===== src/rtl/univ_shift_reg_if.sv =====
// Bus bundle for univ_shift_reg: control and data in, word and status out.
interface univ_shift_reg_if #(
   parameter int unsigned WIDTH = 8
);
   localparam int unsigned CW = $clog2(WIDTH + 1);

   logic             en;
   logic [2:0]       mode;
   logic [WIDTH-1:0] din;
   logic             sin_r;
   logic             sin_l;
   logic [WIDTH-1:0] q;
   logic             sout_msb;
   logic             sout_lsb;
   logic [CW-1:0]    cnt;
   logic             done;
   logic             done_pulse;

   // Driver side: issues operations, observes the word and counters.
   modport master (
      output en, mode, din, sin_r, sin_l,
      input  q, sout_msb, sout_lsb, cnt, done, done_pulse
   );

   // Register side: executes operations, publishes state.
   modport slave (
      input  en, mode, din, sin_r, sin_l,
      output q, sout_msb, sout_lsb, cnt, done, done_pulse
   );
endinterface


===== src/rtl/univ_shift_reg.sv =====
// Universal WIDTH-bit register: hold, shifts, rotates, load, clear, arithmetic
// shift right, plus a saturating shift counter with level and pulse completion flags.
module univ_shift_reg #(
   parameter int unsigned     WIDTH   = 8,
   parameter logic [WIDTH-1:0] RST_VAL = '0
) (
   input  logic               clk,
   input  logic               rst,
   univ_shift_reg_if.slave    bus
);
   localparam int unsigned   CW       = $clog2(WIDTH + 1);
   localparam logic [CW-1:0] CNT_MAX  = CW'(WIDTH);
   localparam logic [CW-1:0] CNT_LAST = CW'(WIDTH - 1);

   localparam logic [2:0] MODE_HOLD = 3'b000;
   localparam logic [2:0] MODE_SHL  = 3'b001;
   localparam logic [2:0] MODE_SHR  = 3'b010;
   localparam logic [2:0] MODE_ROL  = 3'b011;
   localparam logic [2:0] MODE_ROR  = 3'b100;
   localparam logic [2:0] MODE_LOAD = 3'b101;
   localparam logic [2:0] MODE_CLR  = 3'b110;
   localparam logic [2:0] MODE_ASR  = 3'b111;

   logic [WIDTH-1:0] q_r;
   logic [WIDTH-1:0] q_nxt;
   logic [CW-1:0]    cnt_r;
   logic [CW-1:0]    cnt_nxt;
   logic             done_r;
   logic             done_nxt;
   logic             pulse_r;
   logic             pulse_nxt;
   logic             incr;
   logic             zero_cnt;

   // Next-state decode for word, counter and completion flags.
   always_comb begin
      q_nxt     = q_r;
      cnt_nxt   = cnt_r;
      pulse_nxt = 1'b0;
      incr      = 1'b0;
      zero_cnt  = 1'b0;

      if (bus.en) begin
         case (bus.mode)
            MODE_HOLD: q_nxt = q_r;
            MODE_SHL: begin
               q_nxt = {q_r[WIDTH-2:0], bus.sin_r};
               incr  = 1'b1;
            end
            MODE_SHR: begin
               q_nxt = {bus.sin_l, q_r[WIDTH-1:1]};
               incr  = 1'b1;
            end
            MODE_ROL: begin
               q_nxt = {q_r[WIDTH-2:0], q_r[WIDTH-1]};
               incr  = 1'b1;
            end
            MODE_ROR: begin
               q_nxt = {q_r[0], q_r[WIDTH-1:1]};
               incr  = 1'b1;
            end
            MODE_LOAD: begin
               q_nxt    = bus.din;
               zero_cnt = 1'b1;
            end
            MODE_CLR: begin
               q_nxt    = '0;
               zero_cnt = 1'b1;
            end
            MODE_ASR: begin
               q_nxt = {q_r[WIDTH-1], q_r[WIDTH-1:1]};
               incr  = 1'b1;
            end
         endcase
      end

      // Counter saturates at WIDTH; the pulse marks only the step onto WIDTH.
      if (zero_cnt) begin
         cnt_nxt = '0;
      end else if (incr) begin
         if (cnt_r != CNT_MAX) cnt_nxt = cnt_r + CW'(1);
         pulse_nxt = (cnt_r == CNT_LAST);
      end

      done_nxt = (cnt_nxt == CNT_MAX);
   end

   // State register with synchronous reset taking priority over enable.
   always_ff @(posedge clk) begin
      if (rst) begin
         q_r     <= RST_VAL;
         cnt_r   <= '0;
         done_r  <= 1'b0;
         pulse_r <= 1'b0;
      end else begin
         q_r     <= q_nxt;
         cnt_r   <= cnt_nxt;
         done_r  <= done_nxt;
         pulse_r <= pulse_nxt;
      end
   end

   assign bus.q          = q_r;
   assign bus.cnt        = cnt_r;
   assign bus.done       = done_r;
   assign bus.done_pulse = pulse_r;
   assign bus.sout_msb   = q_r[WIDTH-1];
   assign bus.sout_lsb   = q_r[0];
endmodule


===== src/flat_wrapper.sv =====
// flat-port wrapper written by rule: the top's interface ports become plain ports
module univ_shift_reg_flat 
#(
   parameter int unsigned     WIDTH   = 8,
   parameter logic [WIDTH-1:0] RST_VAL = '0
)
  (clk, rst, bus_en, bus_mode, bus_din, bus_sin_r, bus_sin_l, bus_q, bus_sout_msb, bus_sout_lsb, bus_cnt, bus_done, bus_done_pulse);
  univ_shift_reg_if #(.WIDTH(WIDTH)) bus_i ();
  input  logic clk;
  input  logic rst;
  input wire logic [$bits(bus_i.en)-1:0] bus_en;
  input wire logic [$bits(bus_i.mode)-1:0] bus_mode;
  input wire logic [$bits(bus_i.din)-1:0] bus_din;
  input wire logic [$bits(bus_i.sin_r)-1:0] bus_sin_r;
  input wire logic [$bits(bus_i.sin_l)-1:0] bus_sin_l;
  output wire logic [$bits(bus_i.q)-1:0] bus_q;
  output wire logic [$bits(bus_i.sout_msb)-1:0] bus_sout_msb;
  output wire logic [$bits(bus_i.sout_lsb)-1:0] bus_sout_lsb;
  output wire logic [$bits(bus_i.cnt)-1:0] bus_cnt;
  output wire logic [$bits(bus_i.done)-1:0] bus_done;
  output wire logic [$bits(bus_i.done_pulse)-1:0] bus_done_pulse;
  assign bus_i.en = bus_en;
  assign bus_i.mode = bus_mode;
  assign bus_i.din = bus_din;
  assign bus_i.sin_r = bus_sin_r;
  assign bus_i.sin_l = bus_sin_l;
  assign bus_q = bus_i.q;
  assign bus_sout_msb = bus_i.sout_msb;
  assign bus_sout_lsb = bus_i.sout_lsb;
  assign bus_cnt = bus_i.cnt;
  assign bus_done = bus_i.done;
  assign bus_done_pulse = bus_i.done_pulse;
  univ_shift_reg #(.WIDTH(WIDTH), .RST_VAL(RST_VAL)) u_core (.clk(clk), .rst(rst), .bus(bus_i));
endmodule

===== config.mk =====
export PLATFORM = ihp-sg13g2
export DESIGN_NAME = univ_shift_reg_flat
export DESIGN_NICKNAME = d
export VERILOG_FILES = /design/src/rtl/univ_shift_reg_if.sv /design/src/rtl/univ_shift_reg.sv /design/src/flat_wrapper.sv
export SDC_FILE = /design/constraint.sdc
export NUM_CORES = 1
export LEC_CHECK = 0
export BUFFER_PORTS_ARGS = -buffer_cell sg13g2_buf_4
export CORE_AREA = 18 18 81 84
export DETAILED_ROUTE_END_ITERATION = 10
export DIE_AREA = 0 0 99 102
export PLACE_DENSITY = 0.68
export SKIP_LAST_GASP = 1
export SYNTH_ARGS = -nofsm -noshare
export SYNTH_HDL_FRONTEND = slang
export SYNTH_SLANG_ARGS = --single-unit

===== constraint.sdc =====
create_clock -name clk -period 0.9 [get_ports clk]
set_input_delay 0.09 -clock clk [delete_from_list [all_inputs] [get_ports clk]]
set_output_delay 0.09 -clock clk [all_outputs]
set_load 0.02 [all_outputs]

==> Yosys cells after proc, flatten, opt, wreduce, memory -nomap -nowiden <==
Cells that the tools add are included.
W data, S select, Z words.
{ "totals": {"input_bits": 16, "reg_bits": 14} }
{ "classes": {"n_reduce_logical": 6, "n_eq_ne": 10, "muxes": 8, "n_addsub": 1, "bitwise_logic": 3} }
{ "op_table": {"columns": ["op", "n"], "rows": [
  ["$pmux W8 S7", 1],
  ["$eq A3 B3 Y1 const B", 4],
  ["$mux W4", 3],
  ["$eq A3 B2 Y1 const B", 2],
  ["$reduce_or A5 Y1", 1],
  ["$add A4 B1 Y4 const B", 1],
  ["$eq A4 B3 Y1 const B", 1],
  ["$eq A4 B4 Y1 const B", 1],
  ["$mux W1", 4],
  ["$ne A4 B4 Y1 const B", 1],
  ["$eq A3 B1 Y1 const B", 1],
  ["$logic_not A3 Y1", 1],
  ["$not A1 Y1", 3],
  ["$reduce_and A3 Y1", 1],
  ["$reduce_or A3 Y1", 1],
  ["$reduce_and A2 Y1", 1],
  ["$reduce_or A2 Y1", 1]
]} }

==> Logic depth before layout (Yosys ltp) <==
{ "logic_depth": {"depth_word": 7, "ltp_mapped": 6, "depth_no_buf": 4} }

==> Least setup slack after synthesis <==
OpenSTA, ideal clock, no wires.
{ "synth_path": {"path_kind": "register -> register", "startpoint": "reg u_core.cnt_r[1], in the netlist u_core.bus.cnt[1]", "endpoint": "reg u_core.cnt_r[3], in the netlist u_core.bus.cnt[3]", "setup_slack_ps": 74, "stages_incl_launch_ff": 5, "t_arrival_ps": 699, "n_path_buf": 0, "synth_period_minus_slack_ps": 826, "required_time_ps": 773, "setup_ps": 127, "path_cell_list": "dfrbpq_1 -> nand4_1 -> nand2b_1 -> or3_1 -> a21oi_1"} }
{ "synth_between": {"elab_chain_cells": 4, "word_cells_on_any_way": 5} }
{ "synth_lines": {"columns": ["element", "line", "text"], "rows": [
  ["start, declared", "univ_shift_reg.sv:26", "logic [CW-1:0] cnt_r;"],
  ["start signal, assigned", "univ_shift_reg.sv:97", "cnt_r <= cnt_nxt;"],
  ["$add A4 B1 Y4 / $ne A4 B4 Y1 (equally long branches)", "univ_shift_reg.sv:81", "if (cnt_r != CNT_MAX) cnt_nxt = cnt_r + CW'(1);"],
  ["$mux W4 (*)", "univ_shift_reg.sv:81", null],
  ["$mux W4 (*)", "univ_shift_reg.sv:80", "end else if (incr) begin"],
  ["$mux W4 (*)", "univ_shift_reg.sv:78", "if (zero_cnt) begin"]
]} }
Every way passes the cells marked *; elsewhere a longest branch is shown, timed or not.
A chain may end at the register's enable or synchronous reset.

==> Worst setup path in the final report <==
Ends and elaborated chain as after synthesis.

==> qor.txt <==
Outcome: finished clean
Metal3 wire length: 1610 um
Fin crit period: 825 ps
Setup Buffers After CTS: 0
# setup viols final: 0
Hold Path Stages: 3
Layout filler cell count: 228
Die Y: 102 um
Yosys reg bits: 14
Worst-Margin Slew: 168 ps
I/O pin cnt: 32
Synth top area share: 0.391
Synth warn: 1
Fin Hold WS: 112 ps
Clock root buffer: buf_2
H-tree lvl count: 1
Slew Limit Headroom: 0.933
Worst-path clk slew: 80 ps
Fin. max-slew vios: 0
Yosys top cell by area: dfrbpq_1
Synth area leaders: dfrbpq_1 39%, a21oi_1 7.2%, mux2_1 7.2%
Max-fanout violation count: 0
Via-per-instance ratio: 5.75
Final Hold Fails: 0
Post-synthesis sequential area ratio: 0.391
Tapcell count: 0
RSZ-0062 raised after global routing: false
Largest net degree at the start of global routing: 9
Maximum VDD drop: 0.00276 V
Hpwl dp: 2930 um
Number of rows in the core area: 17
DR WL Metal4: 171 um
P_leak: 0.117 uW
Synth unique cells: 26
Avg WL per Cell: 22.1 um
Worst setup EP type: register
Global-route wire length before repair: 5970 um
Initial Util: 0.438
Max Clock Skew: 7.63 ps
Metal2 wire length: 1830 um
PnR worst setup slack: 75.2 ps
Startpoint Class: register
Syn Inst Count: 110
CTS tree: built
RePlAce Congestion: 0.478
1st-iter DRT viols: 85
CTS max path bufs: 2
DIE WIDTH: 99 um
Area of the core: 4010 um2
Total power divided by cell area: 578 nW/um2
Tcrit/Tclk final: 0.916
Initial antenna violation count: 0
HP Class: input port to register
Total grt overflow: 0
Max Cap Violations: 0
Die area: 10100 um2
Mapped cell area: 1750 um2
Achievable Freq: 1210 MHz
Port buffer count: 31
Sink Count: 14
Clock latency at the later pin of the worst-skew pair: 170 ps
Syn avg cell area: 16.0 um2
Worst EP arrival: 880 ps
Ant diodes: 0
WL final: 3620 um
DRC violations left: 0
Final TNS setup: 0 ps
R2R cell count: 4
CTS buffer count: 3
Via Count: 943
Antenna-violating nets left: 0
Crit-path max FO: 5
Crit Path Category: register to register
Vias in the first global route: 987
Share of layout cells above drive strength 1: 0.256
Layout area overhead: 34.6%
Drt first pass iters: 4
Worst slack, placed: -10.5 ps
Nets: 182
Data required, critical path: 960 ps
GR Util All Layers: 0.0528
-- power by group --
| part | total, uW | switching, uW | internal [uW] |
|---|---|---|---|
| combinational | 289 | 136 | 154 |
| sequential | 888 | 18.7 | 870 |
| clock | 189 | 121 | 67.3 |
| total | 1370 | 276 | 1090 |
-- cells in the final DEF (no fill, tap or decap), types with 3 or more instances in the layout --
cell type / instances
inv_1: 3
nand3_1: 4
a21oi_1: 14
buf_2: 4
buf_4: 31
buf_8: 3
nand4_1: 3
mux2_1: 7
or3_1: 4
nor3_1: 6
o21ai_1: 6
nand2b_1: 4
nor2b_1: 7
buf_1: 14
nand2_1: 3
tiehi: 14
nand3b_1: 5
a221oi_1: 8
dfrbpq_1: 13
-- critical path, cell delays in order (launching register included) --
cell	delay [ps]
dfrbpq_1	240
nand4_1	130
nand2b_1	110
or3_1	150
a21oi_1	80
-- final cells by class --
type,count,area (um2),share of cell area
Clock buffer,3,27.2,0.0115
Timing Repair Buffer,49,631,0.267
Sequential cell,14,688,0.291
Tie cell,14,102,0.0430
Multi-Input combinational cell,81,898,0.380
Inverter,3,16.3,0.00691
-- Yosys cell counts (all sizes together) --
cell type / instances
tiehi: 1
nor3: 6
a221oi: 8
mux2: 7
nand3b: 5
inv: 3
nand2b: 4
a21oi: 14
nand4: 3
xor2: 2
xnor2: 1
buf: 11
nand3: 4
dfrbpq: 14
or3: 4
nor2: 2
nor4: 1
o21ai: 6
nand2: 5
a22oi: 1
nor2b: 8
-- flip-flops by register name, indices dropped and copies added (netlist names) --
signal / cells
u_core.bus.q: 8
u_core.bus.cnt: 4
u_core.bus.done: 1
u_core.bus.done_pulse: 1
-- per-stage QoR --
| stage | util | total power (uW) | cells | area, um2 |
|---|---|---|---|---|
| 5_1_grt | 0.589 | 1430 | 164 | 2360 |
| 4_1_cts | 0.589 | 1380 | 164 | 2360 |
| 3_5_place_dp | 0.582 | 1200 | 161 | 2330 |
| 2_1_floorplan | - | 1070 | 123 | 1850 |
| 6_report | 0.589 | 1370 | 164 | 2360 |
| 3_3_place_gp | 0.582 | 1190 | 161 | 2330 |
-- layer usage --
layer   GRT usage  vias to the layer above  share of wire
Metal1          -                      505              -
Metal2      0.128                      401           0.50
Metal3     0.0866                       35           0.44
Metal4          0                        2          0.047
Metal5          0                        -         0.0039
-- cells by family after synthesis --
group	after synthesis	synth area share
xor gates and xnor gates	3	0.0248
muxes	7	0.0724
and+or+nand+nor	42	0.239
other	1	0.00414
buffers and inverters	14	0.0931
AOI/OAI and AO/OA	29	0.176
DFF	14	0.391
-- final timing paths --
| kind | from | to | slack, ps |
|---|---|---|---|
| min | bus_en | u_core.bus.cnt[0] | 110 |
| min reg2reg | u_core.bus.cnt[1] | u_core.bus.done_pulse | 330 |
| max | u_core.bus.cnt[1] | u_core.bus.cnt[3] | 80 |
| max reg2reg | u_core.bus.cnt[1] | u_core.bus.cnt[3] | 80 |
-- repair_timing --
item	CTS	global route
hold buffers	0	0
gates resized for setup	0	1
hold endpoints to repair	0	0
endpoints found under the setup margin	0	2
Power figures use the tool's default switching activity.
